--- config.mk ---
export PLATFORM = ihp-sg13g2
export DESIGN_NAME = midi_uart_rx
export DESIGN_NICKNAME = d
export VERILOG_FILES = /design/src/rtl/midi_pkg.sv /design/src/rtl/midi_rx_sync.sv /design/src/rtl/midi_uart_rx.sv
export SDC_FILE = /design/constraint.sdc
export NUM_CORES = 1
export LEC_CHECK = 0
export ABC_AREA = 0
export BUFFER_PORTS_ARGS = -buffer_cell sg13g2_buf_2
export CORE_MARGIN = 24
export CORE_UTILIZATION = 55
export DETAILED_ROUTE_END_ITERATION = 10
export HOLD_SLACK_MARGIN = 0.1
export PLACE_DENSITY = 0.77
export SYNTH_ARGS = -nofsm -noshare
export SYNTH_HDL_FRONTEND = slang
export SYNTH_HIERARCHICAL = 1
export SYNTH_SLANG_ARGS = --single-unit
--- constraint.sdc ---
create_clock -name clk -period 2 [get_ports clk]
set_input_delay 0.3 -clock clk [delete_from_list [all_inputs] [get_ports clk]]
set_output_delay 0.3 -clock clk [all_outputs]
set_load 0.01 [all_outputs]
--- src/rtl/midi_pkg.sv ---
// Shared MIDI receiver definitions: FSM state encoding, baud rate and the
// default bit period for a 28 MHz system clock.
package midi_pkg;

  localparam int MIDI_BAUD            = 31250;
  localparam int SYS_CLK_HZ           = 28_000_000;
  localparam int DEFAULT_CLKS_PER_BIT = SYS_CLK_HZ / MIDI_BAUD;

  typedef enum logic [2:0] {
    ST_IDLE  = 3'd0,
    ST_START = 3'd1,
    ST_DATA  = 3'd2,
    ST_STOP  = 3'd3,
    ST_BREAK = 3'd4
  } rx_state_e;

  function automatic logic maj3(input logic a, input logic b, input logic c);
    return (a & b) | (a & c) | (b & c);
  endfunction

endpackage

--- src/rtl/midi_rx_sync.sv ---
// Reset-to-one flop chain for bringing an idle-high asynchronous input into
// the clk domain; reusable for any other async line.
module midi_rx_sync #(
  parameter int SYNC_STAGES = 2
) (
  input  logic clk,
  input  logic reset_n,
  input  logic d,
  output logic q
);

  logic [SYNC_STAGES-1:0] sync_q;
  logic [SYNC_STAGES-1:0] sync_d;

  always_comb sync_d = {sync_q[SYNC_STAGES-2:0], d};

  always_ff @(posedge clk or negedge reset_n) begin
    if (!reset_n) sync_q <= '1;
    else          sync_q <= sync_d;
  end

  assign q = sync_q[SYNC_STAGES-1];

endmodule

--- src/rtl/midi_uart_rx.sv ---
// 8N1 MIDI serial receiver with a single-entry holding register and valid/ack.
// Optional build macro MIDI_RX_MAJORITY_EN: 2-of-3 majority vote around each bit centre.
module midi_uart_rx
  import midi_pkg::*;
#(
  parameter int CLKS_PER_BIT = DEFAULT_CLKS_PER_BIT,
  parameter int SYNC_STAGES  = 2
) (
  input  logic       clk,
  input  logic       reset_n,
  input  logic       midi_in,
  output logic [7:0] rx_data,
  output logic       rx_valid,
  input  logic       rx_ack,
  output logic       framing_error,
  output logic       overrun,
  output logic       busy
);

  localparam int CW   = $clog2(CLKS_PER_BIT);
  localparam int HALF = CLKS_PER_BIT / 2;
  localparam logic [CW-1:0] BIT_LOAD = CW'(CLKS_PER_BIT - 1);
`ifdef MIDI_RX_MAJORITY_EN
  // One extra clock so the vote can see centre+1 before deciding.
  localparam logic [CW-1:0] START_LOAD = CW'(HALF);
`else
  localparam logic [CW-1:0] START_LOAD = CW'(HALF - 1);
`endif

  logic            s;
  logic            s_prev_q;
  logic            sample;
  rx_state_e       state_q, state_d;
  logic [CW-1:0]   cnt_q, cnt_d;
  logic [2:0]      bit_idx_q, bit_idx_d;
  logic [7:0]      shift_q, shift_d;
  logic [7:0]      rx_data_q, rx_data_d;
  logic            rx_valid_q, rx_valid_d;
  logic            overrun_q, overrun_d;
  logic            ferr_q, ferr_d;
  logic            byte_done;
  logic            tick;

  midi_rx_sync #(.SYNC_STAGES(SYNC_STAGES)) u_sync (
    .clk     (clk),
    .reset_n (reset_n),
    .d       (midi_in),
    .q       (s)
  );

`ifdef MIDI_RX_MAJORITY_EN
  logic s_prev2_q;
  always_ff @(posedge clk or negedge reset_n) begin
    if (!reset_n) s_prev2_q <= 1'b1;
    else          s_prev2_q <= s_prev_q;
  end
  assign sample = maj3(s, s_prev_q, s_prev2_q);
`else
  assign sample = s;
`endif

  assign tick = (cnt_q == '0);

  always_comb begin
    state_d   = state_q;
    cnt_d     = cnt_q;
    bit_idx_d = bit_idx_q;
    shift_d   = shift_q;
    byte_done = 1'b0;
    ferr_d    = 1'b0;
    case (state_q)
      ST_IDLE: begin
        if (s_prev_q && !s) begin
          state_d = ST_START;
          cnt_d   = START_LOAD;
        end
      end
      ST_START: begin
        if (!tick) cnt_d = cnt_q - 1'b1;
        else if (!sample) begin
          state_d   = ST_DATA;
          cnt_d     = BIT_LOAD;
          bit_idx_d = 3'd0;
        end else begin
          state_d = ST_IDLE;
        end
      end
      ST_DATA: begin
        if (!tick) cnt_d = cnt_q - 1'b1;
        else begin
          shift_d = {sample, shift_q[7:1]};
          cnt_d   = BIT_LOAD;
          if (bit_idx_q == 3'd7) state_d = ST_STOP;
          else                   bit_idx_d = bit_idx_q + 3'd1;
        end
      end
      ST_STOP: begin
        if (!tick) cnt_d = cnt_q - 1'b1;
        else if (sample) begin
          byte_done = 1'b1;
          state_d   = ST_IDLE;
        end else begin
          ferr_d  = 1'b1;
          state_d = ST_BREAK;
        end
      end
      ST_BREAK: begin
        if (s) state_d = ST_IDLE;
      end
      default: state_d = ST_IDLE;
    endcase
  end

  // Holding register: an ack in the completion cycle frees room for the new byte.
  always_comb begin
    rx_data_d  = rx_data_q;
    rx_valid_d = rx_valid_q;
    overrun_d  = overrun_q;
    if (byte_done) begin
      if (!rx_valid_q || rx_ack) begin
        rx_data_d  = shift_q;
        rx_valid_d = 1'b1;
      end else begin
        overrun_d = 1'b1;
      end
    end else if (rx_ack && rx_valid_q) begin
      rx_valid_d = 1'b0;
      overrun_d  = 1'b0;
    end
  end

  always_ff @(posedge clk or negedge reset_n) begin
    if (!reset_n) begin
      s_prev_q   <= 1'b1;
      state_q    <= ST_IDLE;
      cnt_q      <= '0;
      bit_idx_q  <= 3'd0;
      shift_q    <= 8'h00;
      rx_data_q  <= 8'h00;
      rx_valid_q <= 1'b0;
      overrun_q  <= 1'b0;
      ferr_q     <= 1'b0;
    end else begin
      s_prev_q   <= s;
      state_q    <= state_d;
      cnt_q      <= cnt_d;
      bit_idx_q  <= bit_idx_d;
      shift_q    <= shift_d;
      rx_data_q  <= rx_data_d;
      rx_valid_q <= rx_valid_d;
      overrun_q  <= overrun_d;
      ferr_q     <= ferr_d;
    end
  end

  assign rx_data       = rx_data_q;
  assign rx_valid      = rx_valid_q;
  assign overrun       = overrun_q;
  assign framing_error = ferr_q;
  assign busy          = (state_q != ST_IDLE);

endmodule
; Yosys cells after proc, flatten, opt, wreduce, memory -nomap -nowiden
; Cells that the tools add are included.
[word_totals]
regBits = 38
[classes]
n_mux = 31
n_eq_ne = 17
n_reduce_logical = 18
addsub = 2
[ops]
columns = op, count
row1 = 10-bit two-way mux, 5
row2 = 10-bit one-hot mux with 4 select lines, 1
row3 = 3-bit two-way mux, 11
row4 = 2-bit inequality test (second input constant), 9
row5 = 3-bit one-hot mux with 5 select lines, 1
row6 = 1-bit two-way mux, 11
row7 = 10-bit zero test, 1
row8 = 10-bit by 1-bit subtractor with 10-bit output (second input constant), 1
row9 = 2-bit AND reduction, 4
row10 = 3-bit by 2-bit equality test with 1-bit output (second input constant), 2
row11 = 3-bit equality test (second input constant), 2
row12 = 3-bit one-hot mux with 2 select lines, 1
row13 = 6-bit AND reduction, 1
row14 = 5-bit AND reduction, 1
row15 = 2-bit by 1-bit inequality test with 1-bit output (second input constant), 2
row16 = 4-bit AND reduction, 1
row17 = 2-bit nonzero test, 2
row18 = 4-bit nonzero test, 1
row19 = 3-bit by 1-bit adder with 3-bit output (second input constant), 1
row20 = 3-bit by 1-bit equality test with 1-bit output (second input constant), 1
row21 = 3-bit zero test, 1
row22 = 3-bit inequality test (second input constant), 1
row23 = 3-bit nonzero test, 1
row24 = 1-bit logical AND, 2
row25 = other kinds (3), 4

; Logic depth before layout (Yosys ltp)
; Gate-level depths: netlist of run 1.
[depth]
word_depth = 5
depth_mapped = 7
depth_no_buf = 6

; Cells and area by module
; The synthesis of run 1 kept the hierarchy.
[by_module_without_submodules]
columns = module, n_inst, seq_area_each_um2, cells_per_inst, area_per_inst_um2
row1 = midi_uart_rx, 1, 1763.6, 160, 3109.8
row2 = midi_rx_sync, 1, 98.0, 4, 112.5

; Least setup slack after synthesis of run 1
; Ideal clock, no wire load.
[synth_path]
path_kind = register to register
startpoint = register cnt_q[0]
endpoint = register rx_data_q[0] (netlist: rx_data[0])
setup_slack_ns = 0.901
setup_ns = 0.122
n_path_buf = 1
synth_period_minus_slack_ns = 1.099
t_arrival_ns = 0.977
t_required_ns = 1.878
stages_incl_launch_ff = 6
cell_sequence = dfrbpq_1 nor4_2 and2_1 and4_1 buf_8 mux2_1
[synth_via]
elab_chain_len = 4
[synth_lines]
columns = item, line_no
row1 = "start, declared", midi_uart_rx.sv:34  ; logic [CW-1:0] cnt_q, cnt_d;
row2 = "start signal, assigned", midi_uart_rx.sv:146  ; cnt_q <= cnt_d;
row3 = 10-bit zero test, midi_uart_rx.sv:62  ; assign tick = (cnt_q == '0);
row4 = 1-bit two-way mux, midi_uart_rx.sv:98  ; if (!tick) cnt_d = cnt_q - 1'b1;
row5 = 1-bit two-way mux, midi_uart_rx.sv:71  ; case (state_q)
row6 = 2-bit AND reduction (no line), -
row7 = "end signal, assigned", midi_uart_rx.sv:149  ; rx_data_q <= rx_data_d;
row8 = "end, declared", midi_uart_rx.sv:37  ; logic [7:0] rx_data_q, rx_data_d;
; Every way passes these cells.
; A chain may end at the register's enable or synchronous reset.

; Worst setup path after layout of run 1
[layout_path]
startpoint = register cnt_q[0]
endpoint = register shift_q[5]
[layout_via]
elab_chain_len = 2
[layout_lines]
columns = item, line_no
row1 = 10-bit zero test, midi_uart_rx.sv:62
row2 = 2-bit AND reduction (no line), -
row3 = "end signal, assigned", midi_uart_rx.sv:148  ; shift_q <= shift_d;
row4 = "end, declared", midi_uart_rx.sv:36  ; logic [7:0] shift_q, shift_d;
; Every way passes these cells.

==> results of run 1 <==
[placed cells by master (no fill, tap or decap), types with 3 or more instances in the layout]
cell type and count:
o21ai_1 12, buf_1 9, nand2_1 9, mux2_1 16, and3_1 3, a21oi_1 11
dfrbpq_1 38, nand2b_1 5, nor2_1 18, buf_2 15, a21o_1 5, inv_1 11
nand3_1 3, buf_4 9, and2_1 4
[power by group]
| part | switching (mW) | internal (mW) |
|---|---|---|
| Clock | 0.166 | 0.168 |
| Sequential | 0.0470 | 1.10 |
| Combinational | 0.0652 | 0.0487 |
[registers in the layout, summed over array words and instances (netlist names)]
| signal | cells |
|---|---|
| cnt_q | 10 |
| rx_valid | 1 |
| rx_data | 8 |
| u_sync/sync_q | 2 |
| overrun | 1 |
| state_q | 3 |
| framing_error | 1 |
| s_prev_q | 1 |
| shift_q | 8 |
| bit_idx_q | 3 |
[how the worst max path moves through the flow]
stage	from	endpoint	slack [ns]	cells after the start
6_report	cnt_q[0]$_DFFE_PN0P_	shift_q[5]$_DFFE_PN0P_	0.54	5
2_1_floorplan	cnt_q[0]$_DFFE_PN0P_	rx_data[0]$_DFFE_PN0P_	0.90	5
3_5_place_dp	cnt_q[0]$_DFFE_PN0P_	shift_q[7]$_DFFE_PN0P_	0.58	5
5_1_grt	cnt_q[0]$_DFFE_PN0P_	shift_q[0]$_DFFE_PN0P_	0.46	5
3_3_place_gp	cnt_q[0]$_DFFE_PN0P_	shift_q[7]$_DFFE_PN0P_	0.65	5
4_1_cts	cnt_q[0]$_DFFE_PN0P_	shift_q[5]$_DFFE_PN0P_	0.57	5
[worst max-delay path, cell delays in order (launching register included)]
cell and delay [ns]:
dfrbpq_1 0.23, nor4_2 0.27, and3_1 0.26, buf_1 0.20, nand2_2 0.21, mux2_1 0.17
[routing by layer]
layer	vias to the layer above	routed length (µm)
Metal2	583	2450
Metal5	-	0
Metal3	20	2170
Metal1	654	-
Metal4	0	103
[metrics by stage]
stage	setup slack [ns]	cell area (µm²)	hold slack, ns
after CTS	0.571	3470	0.180
after global placement	0.653	3330	0.187
after floorplan	0.901	3220	0.184
after detailed placement	0.579	3330	0.187
after global routing	0.458	3470	0.165
final	0.538	3470	0.188
[kinds of logic after synthesis]
kind of cell / Yosys count / share of synthesized area [%]
AND/OR/NAND/NOR: 60 / 17.5
buffers and inverters: 16 / 4.84
multiplexers: 16 / 9.01
XOR/XNOR: 2 / 0.901
flip-flops: 38 / 57.8
AO/OA/AOI/OAI: 32 / 10.0
[layout make-up]
| class | instances | area (µm²) | area share (%) |
|---|---|---|---|
| clock buffers | 9 | 131 | 3.76 |
| inverters | 11 | 63.5 | 1.83 |
| clock inverters | 2 | 10.9 | 0.313 |
| flip-flops and latches | 38 | 1860 | 53.6 |
| multi-input cells | 110 | 1200 | 34.7 |
| repair buffers | 24 | 201 | 5.80 |
==> results.toml, run 1 <==
[grt]
grtUsagemetal4_pct = 0
grt_first_pass_wirelength_mm = 7.70
grt_max_degree = 9
use_metal3_pct = 7.16
grt_busiest_layer = "Metal2"
grt_util_all_layers_pct = 4.41
grt_overflow_total = 0
antenna_found_initial = 0
globalRoutemetal2Util_pct = 10.9
grt_pass1_vias = 1267

[detailed_routing]
routedWlPerCell_um = 24.4
remaining_drc_errors = 0
vias_per_cell = 6.48
drt_iter0_markers = 67
ant_nets = 0
wl_mm = 4.73
firstDrtPassIters = 4
via_count = 1257

[cells_and_area]
drive_above_1_share_pct = 16.0
diodes = 0
area_growth_pct = 7.77
fin_nets = 198
final_cells = 194
final_core_util_pct = 63.4
nFillCells = 264

[cts]
clkSinkCount = 38
cts_tree = "built"
hold_buffers = 0
cts.repair.resized = 0
cts_setup_buffers = 0
insertion_delay_ns = 0.22
clockBufferDepth = 2
htreeDepth = 3
clockRootBuffer = "buf_4"
cts_buffers = 9
clk_pin_slew_worst_paths_ns = 0.04

[die]
dieHeight_um = 125
chipWidth_um = 125
n_tap_cell = 0
coreArea_mm2 = 0.00548
dieArea_mm2 = 0.0155
start_util_pct = 58.8
num_io_pins = 16
num_rows = 19

[critical_path]
critPathCaptureType = "flip-flop"
ff2ff_path_depth = 5
cp-start-kind = "flip-flop"
ff2ff_setup_slack_ns = 0.54
path_max_fanout = 8
timing.rr.end = "shift_q[5]$_DFFE_PN0P_"
cp.required_ns = 2.10
critical_path_class = "reg2reg"
reg2reg_from = "cnt_q[0]$_DFFE_PN0P_"
cp.arrival_ns = 1.56

[min_path]
hold_class = "in2reg"
whs_endpoint = "u_sync/sync_q[0]$_DFF_PN1_"
min_path_cells = 2
hp-start = "midi_in"

[timing]
worstMarginPinSlew_ns = 0.325
min_period_over_period_pct = 73.1
slew_headroom_pct = 87.0
drv_fanout = 0
report.final.slew_viol_count = 0
fin_crit_ns = 1.46
rsz0062_at_grt = "false"
max_freq_ghz = 0.684
fin_skew_ns = 0.00843
timing_hold_violations_final = 0
setup_viol = 0
fin_setup_tns_ns = 0

[place]
io_buffer_count = 15
dp_hpwl_mm = 3.56
place_inst = 183
globalplace.congestion = 0.503

[power]
power_mw = 1.59
power.density_mw_per_mm2 = 459
p_leak_nw = 144
ir_worst_vdd_v = 0.00334

[logic_synthesis]
yosysSeqAreaShare_pct = 57.8
synth_area_leaders = "dfrbpq_1 58%, mux2_1 9.0%, nor2_1 4.1%"
synth_cell_types = 31
syn_nets = 168
synth_top_area_share_pct = 57.8
syn_area_per_cell_um2 = 19.6
synth-seq-cells = 38
syn_area_mm2 = 0.00322
synthFlopType = "dfrbpq_1"
postSynthCellCount = 164
yosys-top-cells-count = "38 x dfrbpq_1, 18 x nor2_1, 16 x mux2_1"
yosys_warnings = 4
synth_most_common_cell = "dfrbpq_1"
synth_top_area_cell = "dfrbpq_1"

[run_status]
run_status = "finished clean"

[job]
drv_cap = 0
Power figures use the tool's default switching activity.
==> run 2: changes to the inputs <==
CORE_UTILIZATION = 52   (was 55)
PLACE_DENSITY = 0.76   (was 0.77)
clock period = 1.2 ns   (was 2 ns; I/O delays follow)
==> run 2 against run 1 <==
Core utilization shrank 2.1 points; clock-buffer cell count stayed put; total power is 69% higher; sequential power up 65%; hold slack got worse by 0.0073 ns; global-route usage is 0.21 points higher; largest cell class unchanged.
==> results.toml, run 2 (same netlist as run 1, synthesis figures left out) <==
[run_status]
run_status = "finished clean"

[grt]
grt_pass1_vias = 1271
grt_max_degree = 9
grt_util_all_layers_pct = 4.62
grt_overflow_total = 0
grt_first_pass_wirelength_mm = 8.02
antenna_found_initial = 0

[detailed_routing]
via_count = 1279
ant_nets = 0
vias_per_cell = 6.18
metal4_length_um = 117
wl_metal3_mm = 2.02
routedWlPerCell_um = 23.8
firstDrtPassIters = 4
drt_iter0_markers = 104
wl_metal2_mm = 2.78
wl_mm = 4.92
remaining_drc_errors = 0
dr.max_layer_used = "Metal4"

[power]
p_leak_nw = 165
power.density_mw_per_mm2 = 740
ir_worst_vdd_v = 0.00409

[die]
num_rows = 20
start_util_pct = 54.1
chipWidth_um = 127
n_tap_cell = 0
dieHeight_um = 127
coreArea_mm2 = 0.00595
num_io_pins = 16
dieArea_mm2 = 0.0161

[cts]
clk_pin_slew_worst_paths_ns = 0.04
htreeDepth = 3
cts_buffers = 9
cts_tree = "built"
insertion_delay_ns = 0.22
clkSinkCount = 38
clockBufferDepth = 2
clockRootBuffer = "buf_4"

[place]
dp_hpwl_mm = 3.73
globalplace.congestion = 0.509
io_buffer_count = 15
dpl_cell_area_mm2 = 0.00343
place_inst = 192

[timing]
slew_headroom_pct = 90.2
report.final.slew_viol_count = 0
max_freq_ghz = 0.873
worstMarginPinSlew_ns = 0.247
drv_fanout = 0
rsz0062_at_grt = "true"
fin_skew_ns = 0.00605
fin_setup_tns_ns = 0
timing_hold_violations_final = 0
fin_crit_ns = 1.15
setup_viol = 0
min_period_over_period_pct = 95.4

[critical_path]
max_stage_delay_ns = 0.21
path_buf_inv = 1
cp.arrival_ns = 1.23
slowest_stage = "dfrbpq_2"
cp-start-kind = "flip-flop"
crit_chain = "nor4_2 -> and3_2 -> buf_4 -> a21oi_1 -> or4_1 -> o21ai_1"
critical_path_class = "reg2reg"
cp.required_ns = 1.29
critPathCaptureType = "flip-flop"
path_max_fanout = 6
cp_top_family = "simple AND/OR/NAND/NOR gates"

[cells_and_area]
final_cell_mix = "37 x dfrbpq_1, 18 x nor2_1, 18 x buf_2, 16 x mux2_1, 14 x buf_1"
final_core_util_pct = 61.3
area_growth_pct = 13.2
final_cells = 207
design_area_mm2 = 0.00365
fin_nets = 211
regMostFlops = "cnt_q"
largest_register_ff_count = 10
mostFrequentLayoutCell = "dfrbpq_1"
drive_above_1_share_pct = 20.3
diodes = 0

[job]
drv_cap = 0

[min_path]
hold_class = "in2async"
run 2: cell types whose count changed in the layout (fill, tap and decap cells not counted), sizes merged:
cell	change
buf	+12
dlygate4sd3	+1
run 2: final timing paths:
kind / start / endpoint / slack [ns] / depth (start not counted)
max: cnt_q[2]$_DFFE_PN0P_ / state_q[0]$_DFFE_PN0P_ / 0.05 / 6
min: reset_n / rx_data[7]$_DFFE_PN0P_ / 0.18 / 1
max reg2reg: cnt_q[2]$_DFFE_PN0P_ / state_q[0]$_DFFE_PN0P_ / 0.05 / 6
min reg2reg: u_sync/sync_q[0]$_DFF_PN1_ / u_sync/sync_q[1]$_DFF_PN1_ / 0.19 / 0
max in group asynchronous: reset_n / cnt_q[5]$_DFFE_PN0P_ / 0.67 / 3
min in group clk: rx_ack / rx_valid$_DFFE_PN0P_ / 0.19 / 3
run 2: routing by layer:
metal	GRT usage (%)	vias up
Metal5	0	-
Metal4	0	0
Metal3	6.63	22
Metal2	12.6	571
Metal1	-	686
run 2: layout make-up:
class | count | area, µm²
Inverter | 11 | 63.5
Multi-Input combinational cell | 110 | 1220
Timing Repair Buffer | 37 | 357
Clock buffer | 9 | 131
Sequential cell | 38 | 1860
Fill cell | 294 | 2300
Clock inverter | 2 | 10.9
run 2: power by group:
| group | internal, mW | switching, mW |
|---|---|---|
| logic | 0.101 | 0.139 |
| registers | 1.84 | 0.0603 |
| clock network | 0.280 | 0.284 |
| total | 2.22 | 0.484 |
run 2: what timing repair did:
| item | 4_1_cts | 5_1_grt |
|---|---|---|
| endpoints found under the setup margin | 6 | 22 |
| endpoints found under the hold margin | 1 | 0 |
| hold buffers | 1 | 0 |
| setup buffers | 1 | 2 |
| pin swaps | 0 | 2 |
| resized for setup | 0 | 5 |
run 2: through the flow:
stage / hold slack (ns) / power [mW] / worst slack (ns)
3_3_place_gp: 0.185 / 2.13 / 0.0799
3_5_place_dp: 0.184 / 2.15 / 0.00783
2_1_floorplan: 0.184 / 2.05 / 0.101
4_1_cts: 0.181 / 2.71 / 0.0120
5_1_grt: 0.166 / 2.81 / -0.0100
6_report: 0.180 / 2.70 / 0.0550
==> run 3: changes to the inputs <==
CTS_BUF_LIST = sg13g2_buf_8 sg13g2_buf_16   (was default)
==> run 3 against run 2 <==
Die area unchanged; clock-buffer cell count did not move; cell count increased by 0.48%; routed wire length increased by 6.8%; core utilization up 1.4 points; hold slack worse by 0.063 ns; register-to-register slack got worse by 0.02 ns; first-iteration DRC count rose by 40%; non-clock buffer count increased by 1; combinational power about the same; largest cell class unchanged; largest power group unchanged; highest routed layer is now Metal5.
==> results.toml, run 3 (same netlist as run 1, synthesis figures left out) <==
[cells_and_area]
final_cells = 208
largest_register_ff_count = 10
fin_nets = 212
nFillCells = 286
final_core_util_pct = 62.7
final_cell_mix = "37 x dfrbpq_1, 18 x nor2_1, 18 x buf_2, 16 x mux2_1, 16 x buf_1"
diodes = 0
regMostFlops = "cnt_q"
area_growth_pct = 15.7
mostFrequentLayoutCell = "dfrbpq_1"
drive_above_1_share_pct = 20.7

[place]
globalplace.congestion = 0.509
place_inst = 192
dp_hpwl_mm = 3.73
io_buffer_count = 15

[timing]
fin_skew_ns = 0.00209
worstMarginPinSlew_ns = 0.242
drv_fanout = 0
setup_viol = 0
slew_headroom_pct = 90.3
min_period_over_period_pct = 97.0
report.final.slew_viol_count = 0
fin_crit_ns = 1.16
timing_hold_violations_final = 0
max_freq_ghz = 0.859

[detailed_routing]
remaining_drc_errors = 0
dr.max_layer_used = "Metal5"
vias_per_cell = 6.25
metal4_length_um = 141
via_count = 1299
ant_nets = 0
drt_iter0_markers = 146
firstDrtPassIters = 4
wl_metal2_mm = 3.12
wl_mm = 5.26
routedWlPerCell_um = 25.3
wl_metal3_mm = 1.99

[cts]
clkSinkCount = 38
clockRootBuffer = "buf_8"
insertion_delay_ns = 0.17
cts_buffers = 9
clockBufferDepth = 2
cts_tree = "built"
clk_pin_slew_worst_paths_ns = 0.03
htreeDepth = 3

[grt]
grt_first_pass_wirelength_mm = 8.27
grt_max_degree = 9
grt_pass1_vias = 1266
antenna_found_initial = 0
grt_overflow_total = 0
grt_util_all_layers_pct = 4.80

[job]
drv_cap = 0

[run_status]
run_status = "finished clean"

[critical_path]
cp.arrival_ns = 1.20
cp-start-kind = "flip-flop"
critical_path_class = "reg2reg"
cp.required_ns = 1.24
critPathCaptureType = "flip-flop"
path_max_fanout = 6

[power]
ir_worst_vdd_v = 0.00363
p_leak_nw = 164
power.density_mw_per_mm2 = 812

[die]
start_util_pct = 54.1
dieHeight_um = 127
chipWidth_um = 127
num_rows = 20
coreArea_mm2 = 0.00595
dieArea_mm2 = 0.0161
n_tap_cell = 0
num_io_pins = 16

[min_path]
hold_class = "in2reg"
## run 3: worst max-delay path, stage by stage, from the launching register on
cell	delay (ns)
dfrbpq_2	0.20
nor4_2	0.22
and3_2	0.22
buf_4	0.12
a21oi_1	0.07
or4_1	0.17
o21ai_1	0.04
## run 3: routing by layer
layer	vias up	global-route usage (%)
Metal4	2	0
Metal3	38	6.45
Metal2	575	13.6
Metal1	684	-
Metal5	-	0
## run 3: timing repair
action                     4_1_cts  5_1_grt
hold buffers                     0        0
setup buffers                    1        4
gates resized for setup          0        6
setup endpoints to repair        3       22
pin swaps                        0        3
## run 3: per-stage QoR
stage	TNS (ns)	worst slack [ns]	total power, mW	instance area [µm²]	hold WS [ns]
final	0	0.0358	3.03	3730	0.117
after global routing	-0.316	-0.0384	3.14	3730	0.108
after CTS	0	0.0148	3.04	3670	0.112
after detailed placement	0	0.00783	2.15	3430	0.184
after global placement	0	0.0799	2.13	3430	0.185
after floorplan	0	0.101	2.05	3220	0.184
## run 3: worst paths after layout
check / cells after the start / end / start / slack, ns
worst min register to register: 0 / u_sync/sync_q[1]$_DFF_PN1_ / u_sync/sync_q[0]$_DFF_PN1_ / 0.19
worst min-delay path: 2 / u_sync/sync_q[0]$_DFF_PN1_ / midi_in / 0.12
worst max register to register: 6 / state_q[0]$_DFFE_PN0P_ / cnt_q[2]$_DFFE_PN0P_ / 0.04
min in group asynchronous: 1 / rx_data[7]$_DFFE_PN0P_ / reset_n / 0.24
max in group asynchronous: 3 / cnt_q[5]$_DFFE_PN0P_ / reset_n / 0.62
worst max-delay path: 6 / state_q[0]$_DFFE_PN0P_ / cnt_q[2]$_DFFE_PN0P_ / 0.04
## run 3: final cells by class
| class | instances | area, µm² | share of cell area (%) |
|---|---|---|---|
| clock buffer | 9 | 212 | 5.69 |
| multi-input combinational | 110 | 1220 | 32.8 |
| inverter | 11 | 63.5 | 1.70 |
| sequential | 38 | 1860 | 50.0 |
| timing repair buffer | 38 | 356 | 9.54 |
| clock inverter | 2 | 10.9 | 0.292 |
## run 3: where the power goes
group / switching, mW / total, mW / internal, mW
clock: 0.333 / 0.888 / 0.555
sequential: 0.0598 / 1.90 / 1.84
combinational: 0.140 / 0.239 / 0.0993
total: 0.533 / 3.03 / 2.50
